[config.mk]
export PLATFORM = ihp-sg13g2
export DESIGN_NAME = ntt_loader
export DESIGN_NICKNAME = d
export VERILOG_FILES = /design/src/rtl/ntt_loader.sv
export SDC_FILE = /design/constraint.sdc
export NUM_CORES = 1
export LEC_CHECK = 0
export BUFFER_PORTS_ARGS = -buffer_cell sg13g2_buf_2
export CAP_MARGIN = 20
export CORE_UTILIZATION = 51
export CTS_CLUSTER_SIZE = 6
export DETAILED_ROUTE_END_ITERATION = 10
export PLACE_DENSITY = 0.82
export SLEW_MARGIN = 15
export SYNTH_ARGS = -nofsm -noshare
export SYNTH_HDL_FRONTEND = slang
export SYNTH_SLANG_ARGS = --single-unit
[constraint.sdc]
create_clock -name clk -period 1.8 [get_ports clk]
set_clock_uncertainty 0.1 [all_clocks]
set_input_delay 0.18 -clock clk [delete_from_list [all_inputs] [get_ports clk]]
set_output_delay 0.18 -clock clk [all_outputs]
set_load 0.005 [all_outputs]
[src/rtl/ntt_loader.sv]
// Load/unload front end for the NTT core: streams N coefficients into four interleaved
// RAM banks, kicks the transform, then streams the results back out in natural order.
module ntt_loader #(
  parameter int N  = 256,
  parameter int DW = 16,
  parameter int AW = 6
) (
  input  logic            clk,
  input  logic            rst,
  input  logic            load_start,
  input  logic [DW-1:0]   in_data,
  input  logic            in_valid,
  output logic            in_ready,
  output logic            start,
  output logic            valid,
  input  logic            ntt_done,
  output logic [3:0]      ram_en,
  output logic [3:0]      ram_we,
  output logic [AW-1:0]   ram_addr,
  output logic [DW-1:0]   ram_din,
  input  logic [4*DW-1:0] ram_dout,
  output logic [DW-1:0]   out_data,
  output logic            out_valid,
  input  logic            out_ready,
  output logic            busy,
  output logic [2:0]      dbg_state
);

  // Handshakes (in_* and out_*): a word moves on a rising edge where valid and ready are
  // both high; neither valid nor ready depends combinationally on the other side's signal.

  localparam int CW = AW + 2;

  typedef enum logic [2:0] {
    S_IDLE   = 3'd0,
    S_LOAD   = 3'd1,
    S_KICK   = 3'd2,
    S_WAIT   = 3'd3,
    S_UNLOAD = 3'd4
  } state_t;

  state_t          state_q, state_d;
  logic [CW-1:0]   wr_cnt_q, wr_cnt_d;
  logic [CW-1:0]   rd_cnt_q, rd_cnt_d;
  logic            rd_done_q, rd_done_d;
  logic            inflight_q, inflight_d;
  logic [1:0]      rd_bank_q, rd_bank_d;
  logic [DW-1:0]   fifo_q [2];
  logic [DW-1:0]   fifo_d [2];
  logic            fifo_head_q, fifo_head_d;
  logic [1:0]      fifo_cnt_q, fifo_cnt_d;

  logic            wr_fire;
  logic            rd_fire;
  logic            pop;
  logic            push;
  logic [2:0]      occ;
  logic [DW-1:0]   push_data;
  logic            wr_idx;

  always_comb begin
    state_d     = state_q;
    wr_cnt_d    = wr_cnt_q;
    rd_cnt_d    = rd_cnt_q;
    rd_done_d   = rd_done_q;
    rd_bank_d   = rd_bank_q;
    fifo_d[0]   = fifo_q[0];
    fifo_d[1]   = fifo_q[1];
    ram_en      = 4'b0000;
    ram_we      = 4'b0000;
    ram_addr    = '0;
    ram_din     = '0;
    start       = 1'b0;
    valid       = 1'b0;
    push_data   = '0;

    in_ready    = (state_q == S_LOAD);
    wr_fire     = in_ready & in_valid;
    out_valid   = (fifo_cnt_q != 2'd0);
    out_data    = fifo_q[fifo_head_q];
    pop         = out_valid & out_ready;
    // Words already buffered or on their way back; a slot freed by this cycle's pop counts.
    occ         = {1'b0, fifo_cnt_q} + {2'b00, inflight_q};
    rd_fire     = (state_q == S_UNLOAD) && !rd_done_q && (occ < (3'd2 + {2'b00, pop}));
    inflight_d  = rd_fire;
    push        = inflight_q;

    for (int b = 0; b < 4; b++) begin
      if (rd_bank_q == 2'(b)) push_data = ram_dout[b*DW +: DW];
    end

    case (state_q)
      S_IDLE: begin
        if (load_start) begin
          state_d  = S_LOAD;
          wr_cnt_d = '0;
        end
      end
      S_LOAD: begin
        if (wr_fire) begin
          ram_en   = 4'b0001 << wr_cnt_q[1:0];
          ram_we   = 4'b0001 << wr_cnt_q[1:0];
          ram_addr = wr_cnt_q[CW-1:2];
          ram_din  = in_data;
          wr_cnt_d = wr_cnt_q + 1'b1;
          if (wr_cnt_q == CW'(N - 1)) begin
            state_d  = S_KICK;
            wr_cnt_d = '0;
          end
        end
      end
      S_KICK: begin
        start   = 1'b1;
        valid   = 1'b1;
        state_d = S_WAIT;
      end
      S_WAIT: begin
        valid = 1'b1;
        if (ntt_done) begin
          state_d   = S_UNLOAD;
          rd_cnt_d  = '0;
          rd_done_d = 1'b0;
        end
      end
      S_UNLOAD: begin
        if (rd_fire) begin
          ram_en    = 4'b0001 << rd_cnt_q[1:0];
          ram_addr  = rd_cnt_q[CW-1:2];
          rd_bank_d = rd_cnt_q[1:0];
          rd_cnt_d  = rd_cnt_q + 1'b1;
          if (rd_cnt_q == CW'(N - 1)) begin
            rd_done_d = 1'b1;
            rd_cnt_d  = '0;
          end
        end
        // Last word leaves the FIFO with nothing else outstanding.
        if (pop && rd_done_q && !inflight_q && (fifo_cnt_q == 2'd1)) begin
          state_d   = S_IDLE;
          rd_done_d = 1'b0;
        end
      end
      default: state_d = S_IDLE;
    endcase

    // Slot after the head is free whenever count < 2, or the head itself if it pops while full.
    wr_idx = fifo_head_q ^ fifo_cnt_q[0];
    if (push) fifo_d[wr_idx] = push_data;
    fifo_head_d = fifo_head_q ^ pop;
    fifo_cnt_d  = fifo_cnt_q + {1'b0, push} - {1'b0, pop};

    busy      = (state_q != S_IDLE);
    dbg_state = state_q;
  end

  always_ff @(posedge clk or posedge rst) begin
    if (rst) begin
      state_q     <= S_IDLE;
      wr_cnt_q    <= '0;
      rd_cnt_q    <= '0;
      rd_done_q   <= 1'b0;
      inflight_q  <= 1'b0;
      rd_bank_q   <= 2'b00;
      fifo_q[0]   <= '0;
      fifo_q[1]   <= '0;
      fifo_head_q <= 1'b0;
      fifo_cnt_q  <= 2'b00;
    end else begin
      state_q     <= state_d;
      wr_cnt_q    <= wr_cnt_d;
      rd_cnt_q    <= rd_cnt_d;
      rd_done_q   <= rd_done_d;
      inflight_q  <= inflight_d;
      rd_bank_q   <= rd_bank_d;
      fifo_q[0]   <= fifo_d[0];
      fifo_q[1]   <= fifo_d[1];
      fifo_head_q <= fifo_head_d;
      fifo_cnt_q  <= fifo_cnt_d;
    end
  end

endmodule

### After elaboration in Yosys (flattened, before gate mapping)

Cells that the tools add are included.

* bits in registers: 58
* output and inout port bits: 54
* logic and storage cells: 106

* $add $sub $neg: 6
* order comparisons: 4
* eq/ne operators: 18
* shift-type cells: 2
* mux-type cells: 40
* bitwise gates (word level): 6
* reductions and logical operators: 20

Operator list (number)
* $mux 16: 10
* $mux 8: 6
* $bwmux 32: 1
* $pmux 8 s2: 2
* $add 8x1->8 const B: 2
* $demux 16 s1: 1
* $eq 8x8->1 const B: 2
* $mux 3: 5
* $pmux 3 s5: 1
* $mux 4: 3
* $mux 6: 2
* $pmux 6 s2: 1
* $pmux 4 s2: 1
* $shl 1x2->4 const A: 2
* $eq 3x2->1 const B: 2
* $logic_and 1x1->1: 6
* $mux 1: 6
* $ne 2x1->1 const B: 3
* $ne 2x2->1 const B: 3
* $reduce_and 3->1: 2
* $reduce_bool 2->1: 3
* $reduce_and 5->1: 1
* $eq 2x1->1 const B: 2
* $eq 2x2->1 const B: 2
* other kinds (22): 27

### Longest topological paths before layout

Gate-level depths: netlist of run 1.

* word-level depth: 8
* mapped depth: 6

### Worst setup path after synthesis of run 1

Ideal clock, no wire load.

* path type: reg-to-output
* start: register inflight_q
* end: output ram_en[0]
* arrival: 0.891 ns
* data required time: 1.520 ns
* slack: 0.629 ns
* stages on the path, launching flop included: 6
* path buffers: 0
* path through: dfrbpq_1 > nand2b_2 > a21o_1 > a21oi_2 > nor2b_2 > a21o_1

* word-level cells in the longest chain between the ends: 5

Ends and longest elaborated chain
* start: declaration: RTL line 46 `logic inflight_q, inflight_d;`
* start signal: assignment: RTL line 172 `inflight_q <= inflight_d;`
* $add 2x1->3: RTL line 83 `occ = {1'b0, fifo_cnt_q} + {2'b00, inflight_q};`
* $lt 3x3->1: RTL line 84 `rd_fire = (state_q == S_UNLOAD) && !rd_done_q && (occ < (3'd2 + {2'b00, pop}));`
* $logic_and 1x1->1: RTL line 84
* $mux 4: RTL line 126 `if (rd_fire) begin`
* $pmux 4 s2: RTL line 92 `case (state_q)`
* end: declaration: RTL line 17 `output logic [3:0] ram_en,`

Every way passes these cells.

### Worst setup path in the final report of run 1

* start: input out_ready
* end: output ram_addr[3]

* word-level cells in the longest chain between the ends: 6

Ends and longest elaborated chain
* start: declaration: RTL line 24 `input logic out_ready,`
* $and 1x1->1: RTL line 81 `pop = out_valid & out_ready;`
* $add 2x1->3: RTL line 84
* $lt 3x3->1: RTL line 84
* $logic_and 1x1->1: RTL line 84
* $mux 6: RTL line 126
* $pmux 6 s2: RTL line 92
* end: declaration: RTL line 19 `output logic [AW-1:0] ram_addr,`

Every way passes these cells.

==> metrics.cfg, run 1 <==
[run_status]
status=complete, but fails checks
violations=max-fanout violations

[place]
port_buffers=139
postPlaceCellArea_um2=7440
place_congestion=0.593
dp_slack_ns=0.452
hpwl_um=11300

[clocking]
cts_tree=done
cts_htree_levels=4
clock_sinks=58
cts.clk_slew.worst_paths_ns=0.03
cts_buffer_depth=2
clockRootBuffer=buf_4
insertion_delay_ns=0.33
cts_buffers=17

[logic_synthesis]
yosysWarnings=1
avgSynthCellArea_um2=19.7
netlist_area_um2=6180
synth_top_area_share_pct=46.0
synth-main-ff-cell=dfrbpq_1
ys_ff_latch=58
seq_area_frac_synth_pct=46.0
ys_types=36
synthCells=313
syn_nets=399
synth_top_area_cell=dfrbpq_1
yosys-top-cells-area=dfrbpq_1 46%, mux2_1 14%, mux4_1 9.9%

[worst_setup_path]
end_kind=output pin
cp_max_fo=7
path_cells=dlygate4sd3_1 -> buf_2 -> nand2b_2 -> a21o_1 -> a21oi_2 -> buf_4 -> nand2_1 -> o21ai_1 -> buf_2
path_class=in -> out
crit_top_cell=buf_2
critical_path.startpoint_type=input pin
slowest_stage=dlygate4sd3_1
slowest_delay_ns=0.34
cp.required_ns=1.52
worstPathArrival_ns=1.40

[timing]
max_freq_mhz=595
hold_viol_final=0
fin_ws_ns=0.120
slew_viol_final=0
fin_setup_tns_ns=0
period_share_pct=93.3
period_minus_slack_ns=1.68
worst_slew_pin_slew_ns=0.273
setup_viol=0
drv_fanout=1
rsz0062_at_grt=no
slew_headroom_pct=89.1

[cells_and_area]
area_delta_synth_final_pct=28.5
layout_commonest_cell=buf_2
final_cell_mix=141 x buf_2, 58 x dfrbpq_1, 49 x mux2_1
final_util_pct=68.6
drive_above_1_share_pct=35.5
fin_nets=572
final_area_um2=7940
fill_cells=519
num_antenna_cells=0

[die]
std_cell_rows=28
initial_core_util_pct=53.3
die_h_um=145
n_tap_cell=0
io_pins=140
dieArea_um2=21000
coreArea_um2=11600
die_w_um=145

[pwr]
powerDensity_nw_per_um2=469
power_leakage_uw=0.292
finalPower_uw=3730
vdd_ir_drop_max_uv=9020

[route]
ant_nets=0
wl_per_cell_um=28.1
first_pass_iters=4
vias_per_cell=5.97
wirelength_um=13800
drt-initial-drc-count=113
drc=0
vias=2925

[global_routing]
grt_overflow=0
antenna_found_initial=0
grt_use_total_pct=8.89
grt_pass1_wl_um=21200
grt_pass1_vias=3093
grt_max_degree=17

[hold_path]
min_path_type=in -> async

[job]
drv_cap=0

==> synth_stat cells, types with 5 or more instances <==
library cell	count
inv_1	17
nand4_1	5
o21ai_1	23
and2_1	31
mux2_1	49
buf_2	5
a21o_1	7
xnor2_1	6
nand3_1	13
dfrbpq_1	58
mux4_1	16
a21oi_1	10
buf_4	5
nor2_1	9
nand2_1	21
==> layout make-up <==
class	count	area, um2	area share (%)
timing repair buffer	170	1520	19.2
inverter	17	92.5	1.17
multi-input combinational	222	3060	38.5
clock inverter	6	32.7	0.411
sequential	58	2840	35.8
clock buffer	17	392	4.93
==> critical path, delay by kind of cell <==
kind                   cells  cell delay (ns)
AND/OR/NAND/NOR            2             0.15
AO/OA/AOI/OAI              3             0.37
buffers and inverters      4             0.71
==> metal layers <==
layer   vias to the layer above  track usage, %  wire length, um
Metal1                     1527               -                -
Metal2                     1350            23.6             7780
Metal3                       48            13.3             5790
Metal4                        0               0              225
Metal5                        -               0                0
==> report_power, final <==
group / internal [uW] / switching (uW) / total, uW
Clock: 678 / 375 / 1050
Combinational: 375 / 282 / 658
Sequential: 1910 / 102 / 2020
Total: 2970 / 759 / 3730
==> cells by family (layout without fill, tap and decap cells) <==
| kind of cell | after synthesis | after routing | synth area share (%) |
|---|---|---|---|
| XOR/XNOR | 6 | 6 | 1.41 |
| flip-flops | 58 | 58 | 46.0 |
| AO/OA/AOI/OAI | 44 | 44 | 7.17 |
| multiplexers | 67 | 67 | 24.9 |
| AND/OR/NAND/NOR | 105 | 105 | 15.9 |
| buffers and inverters | 33 | 210 | 4.64 |
==> path summary, 6_finish.rpt <==
check                               from           end  slack, ns  cells after the start
setup reg to reg           fifo_cnt_q[0]  rd_bank_q[0]       0.50                      6
setup / recovery               out_ready   ram_addr[3]       0.12                      9
hold / removal                       rst     fifo_q[8]       0.04                      2
min in group clk              load_start  dbg_state[0]       0.05                      4
hold reg to reg              rd_cnt_q[7]   rd_cnt_q[7]       0.21                      2
max in group asynchronous            rst    fifo_q[27]       1.04                      4
==> sequential cells by signal, summed over array words and instances, names as in the netlist <==
name,cells
dbg_state,3
fifo_cnt_q,2
fifo_head_q,1
fifo_q,32
inflight_q,1
rd_bank_q,2
rd_cnt_q,8
rd_done_q,1
wr_cnt_q,8
==> repair_timing <==
| action | 4_1_cts | 5_1_grt |
|---|---|---|
| setup endpoints to repair | 0 | 22 |
| resized for setup | 0 | 5 |
| hold buffers | 3 | 0 |
| hold endpoints to repair | 3 | 0 |
| setup buffers | 0 | 1 |
==> through the flow <==
stage / hold slack (ns) / instances
after floorplan: 0.180 / 313
after global placement: 0.199 / 463
after detailed placement: 0.202 / 463
after CTS: 0.0279 / 489
after global routing: 0.0142 / 490
final: 0.0388 / 490
(Power assumes the default switching activity.)
==> run 2: changes to the inputs <==
--- a/config.mk
+++ b/config.mk
@@ -7,6 +7,7 @@
 export LEC_CHECK = 0
 export BUFFER_PORTS_ARGS = -buffer_cell sg13g2_buf_2
 export CAP_MARGIN = 20
+export CORE_MARGIN = 25
 export CORE_UTILIZATION = 51
 export CTS_CLUSTER_SIZE = 6
 export DETAILED_ROUTE_END_ITERATION = 10
==> metrics.cfg, run 2 (same netlist as run 1, synthesis figures left out) <==
[run_status]
status=complete, but fails checks
violations=max-fanout violations

[worst_setup_path]
worstPathArrival_ns=1.45
cp.required_ns=1.52
critPathBufInv=4
slowest_stage=dlygate4sd3_1
cp_top_family=buffers and inverters
path_class=in -> out
path_cells=dlygate4sd3_1 -> buf_2 -> nand2b_2 -> a21o_1 -> a21oi_2 -> buf_2 -> nor2b_2 -> a21o_1 -> buf_2
end_kind=output pin
crit_cells=9
r2r_cells=4
critical_path.startpoint_type=input pin
crit_top_cell=buf_2
cp_max_fo=6
slowest_delay_ns=0.35

[timing]
slew_viol_final=0
setup_viol=0
worst_slew_pin_slew_ns=0.268
period_minus_slack_ns=1.73
period_share_pct=95.9
max_freq_mhz=579
slew_headroom_pct=89.3
hold_viol_final=0
drv_fanout=1

[die]
n_tap_cell=0
io_pins=140
die_w_um=160
coreArea_um2=11600
dieArea_um2=25600
std_cell_rows=28
die_h_um=160
initial_core_util_pct=53.3

[clocking]
cts_tree=done
cts.clk_slew.worst_paths_ns=0.03
clockRootBuffer=buf_4
cts_buffers=17
cts_htree_levels=4
insertion_delay_ns=0.33
cts_buffer_depth=2
clock_sinks=58

[cells_and_area]
num_antenna_cells=0
regMostFlops=fifo_q
drive_above_1_share_pct=35.4
top_regs=fifo_q x32, rd_cnt_q x8, wr_cnt_q x8
layout_commonest_cell=buf_2
seqCellArea_um2=2850
multi_input_area_um2=3050
final_cell_mix=142 x buf_2, 55 x dfrbpq_1, 49 x mux2_1
area_delta_synth_final_pct=29.3
instances_no_fill=497
fill_cells=549
largest_reg_flops=32
fin_nets=579

[route]
first_pass_iters=4
ant_nets=0
top_layer=Metal4
wl_metal2_um=8700
vias_per_cell=5.94
drt-initial-drc-count=172
metal3_length_um=6330
wl_per_cell_um=30.7
vias=2954
wirelength_um=15200
drc=0
wl_metal4_um=209

[place]
port_buffers=139
hpwl_um=12600
placed_cells=463
place_congestion=0.603

[hold_path]
min_path_type=in -> reg
holdPathStages=4

[job]
drv_cap=0

[global_routing]
grt_pass1_vias=3133
grt_max_degree=17
grt_overflow=0
grt_use_total_pct=8.03
grt_pass1_wl_um=22800
antenna_found_initial=0

[pwr]
powerDensity_nw_per_um2=469
vdd_ir_drop_max_uv=8920
finalPower_uw=3750
power_leakage_uw=0.283

[run 2: path summary, 6_finish.rpt]
path,start,to,slack (ns)
setup / recovery,out_ready,ram_en[0],0.07
setup reg to reg,rd_bank_q[0],fifo_q[7],0.51
hold reg to reg,fifo_q[2],fifo_q[2],0.22
max in group asynchronous,rst,rd_cnt_q[4],1.02
hold / removal,load_start,wr_cnt_q[6],0.04
min in group asynchronous,rst,fifo_q[21],0.06
[run 2: metal layers]
layer / global-route usage, % / up-vias
Metal1: - / 1548
Metal2: 21.4 / 1360
Metal3: 11.8 / 46
Metal4: 0 / 0
Metal5: 0 / -
[run 2: worst register-to-register path, stage by stage (launching register included)]
cell      delay (ns)
dfrbpq_1        0.34
buf_2           0.26
buf_1           0.16
mux4_1          0.18
mux2_1          0.13
[run 2: timing repair]
item                                   in CTS  in global routing
cloned                                      0                  0
endpoints found under the hold margin       3                  0
pin swaps                                   1                  1
hold buffers                                3                  0
setup buffers                               0                  8
gates resized for setup                     0                  6
setup endpoints to repair                   1                 11
[run 2: metrics by stage]
| step | hold slack [ns] | TNS [ns] | utilization (%) | cell area (um2) | setup WS (ns) |
|---|---|---|---|---|---|
| 2_1_floorplan | 0.180 | 0 | - | 6180 | 0.295 |
| 3_3_place_gp | 0.204 | 0 | 64.3 | 7440 | 0.415 |
| 3_5_place_dp | 0.211 | 0 | 64.3 | 7440 | 0.360 |
| 4_1_cts | 0.0393 | 0 | 68.3 | 7920 | 0.00859 |
| 5_1_grt | 0.0511 | -0.0117 | 68.9 | 7990 | -0.0117 |
| 6_report | 0.0449 | 0 | 68.9 | 7990 | 0.0733 |
[run 2: power breakdown]
group | switching (uW) | total, uW | internal, uW
logic | 296 | 671 | 375
clock network | 376 | 1050 | 678
registers | 108 | 2020 | 1910
[run 2: final cells by class]
class | count | area share, %
timing repair buffer | 177 | 19.7
clock inverter | 6 | 0.409
sequential | 58 | 35.7
clock buffer | 17 | 4.91
inverter | 17 | 1.16
multi-input combinational | 222 | 38.2
==> run 3: changes to the inputs <==
--- a/config.mk
+++ b/config.mk
@@ -5,7 +5,7 @@
 export SDC_FILE = /design/constraint.sdc
 export NUM_CORES = 1
 export LEC_CHECK = 0
-export BUFFER_PORTS_ARGS = -buffer_cell sg13g2_buf_2
+export BUFFER_PORTS_ARGS = -buffer_cell sg13g2_buf_1
 export CAP_MARGIN = 20
 export CORE_MARGIN = 25
 export CORE_UTILIZATION = 51
==> metrics.cfg, run 3 (same netlist as run 1, synthesis figures left out) <==
[cells_and_area]
largest_reg_flops=32
fin_nets=574
drive_above_1_share_pct=7.32
final_cell_mix=166 x buf_1, 57 x dfrbpq_1, 49 x mux2_1
top_regs=fifo_q x32, rd_cnt_q x8, wr_cnt_q x8
num_antenna_cells=0
final_area_um2=7690
layout_commonest_cell=buf_1
area_delta_synth_final_pct=24.4
regMostFlops=fifo_q

[die]
die_h_um=160
initial_core_util_pct=53.3
dieArea_um2=25600
die_w_um=160
std_cell_rows=28
io_pins=140
coreArea_um2=11600
n_tap_cell=0

[route]
wl_per_cell_um=30.7
first_pass_iters=4
vias_per_cell=5.98
drt-initial-drc-count=170
vias=2942
wirelength_um=15100
ant_nets=0
drc=0

[clocking]
cts.clk_slew.worst_paths_ns=0.03
cts_htree_levels=4
clockRootBuffer=buf_4
clock_sinks=58
cts_tree=done
insertion_delay_ns=0.33
cts_buffer_depth=2
cts_buffers=17

[global_routing]
antenna_found_initial=0
grt_pass1_vias=3197
grt_pass1_wl_um=23200
metal4_usage_pct=0.192
grt_max_degree=17
grtUsagemetal2_pct=21.9
grt.busiest_layer=Metal2
grt_overflow=0
grt.metal3_usage_pct=11.6
grt_use_total_pct=8.14

[place]
place_congestion=0.590
port_buffers=139
postPlaceCellArea_um2=7200
hpwl_um=12500

[timing]
period_share_pct=94.7
max_freq_mhz=587
worst_slew_pin_slew_ns=0.263
slew_headroom_pct=89.5
hold_viol_final=0
holdWs_ns=0.0173
fin_setup_tns_ns=0
slew_viol_final=0
period_minus_slack_ns=1.70
setup_viol=0
rsz0062_at_grt=no
drv_fanout=1

[worst_setup_path]
critical_path.startpoint_type=input pin
worstPathArrival_ns=1.42
end_kind=output pin
cp.required_ns=1.52
cp_max_fo=8
path_class=in -> out

[pwr]
powerDensity_nw_per_um2=479
vdd_ir_drop_max_uv=8420
finalPower_uw=3680
power_leakage_uw=0.296

[run_status]
status=complete, but fails checks
violations=max-fanout violations

[hold_path]
min_path_type=in -> async

[job]
drv_cap=0

-- run 3: cell types whose count changed in the layout (fill, tap and decap cells not counted) --
cell	before	now
buf_1	32	166
buf_2	142	4
dfrbpq_1	55	57
dfrbpq_2	3	1
dlygate4sd3_1	3	2
-- run 3: metal layers --
layer   wire, um  up-vias
Metal5         0        -
Metal4       322        0
Metal2      8700     1340
Metal3      6090       72
Metal1         -     1530
-- run 3: cell type report --
type                            count  area [um2]
Clock buffer                       17         392
Sequential cell                    58        2840
Inverter                           17        92.5
Clock inverter                      6        32.7
Multi-Input combinational cell    222        3050
Fill cell                         548        3900
Timing Repair Buffer              172        1270
-- run 3: what timing repair did --
item,in CTS,in global routing
resized for setup,1,4
setup endpoints to repair,7,17
endpoints found under the hold margin,2,0
setup buffers,0,3
hold buffers,2,0
-- run 3: stage by stage --
step | utilization, % | cells | setup WS [ns]
2_1_floorplan | - | 313 | 0.295
4_1_cts | 66.1 | 489 | 0.0227
5_1_grt | 66.4 | 492 | 0.00140
3_3_place_gp | 62.1 | 464 | 0.442
3_5_place_dp | 62.1 | 464 | 0.351
6_report | 66.4 | 492 | 0.0963
-- run 3: path summary, 6_finish.rpt --
path | from | to | slack [ns] | cells after the start
setup / recovery | out_ready | ram_addr[4] | 0.1 | 9
hold / removal | rst | wr_cnt_q[1] | 0.02 | 2
setup reg to reg | fifo_cnt_q[0] | fifo_q[4] | 0.51 | 4
hold reg to reg | dbg_state[2] | dbg_state[1] | 0.21 | 1
max in group asynchronous | rst | fifo_q[30] | 1.08 | 4
min in group clk | in_valid | dbg_state[1] | 0.04 | 3
-- run 3: critical path, cell delays in order --
cell and delay (ns):
dlygate4sd3_1 0.35, buf_1 0.12, nand2b_2 0.10, a21o_1 0.15, a21oi_2 0.12, buf_2 0.15
nand2_1 0.08, o21ai_1 0.06, buf_1 0.12
-- run 3: where the power goes --
group / switching (uW) / internal [uW]
registers: 104 / 1910
logic: 297 / 317
clock network: 375 / 678
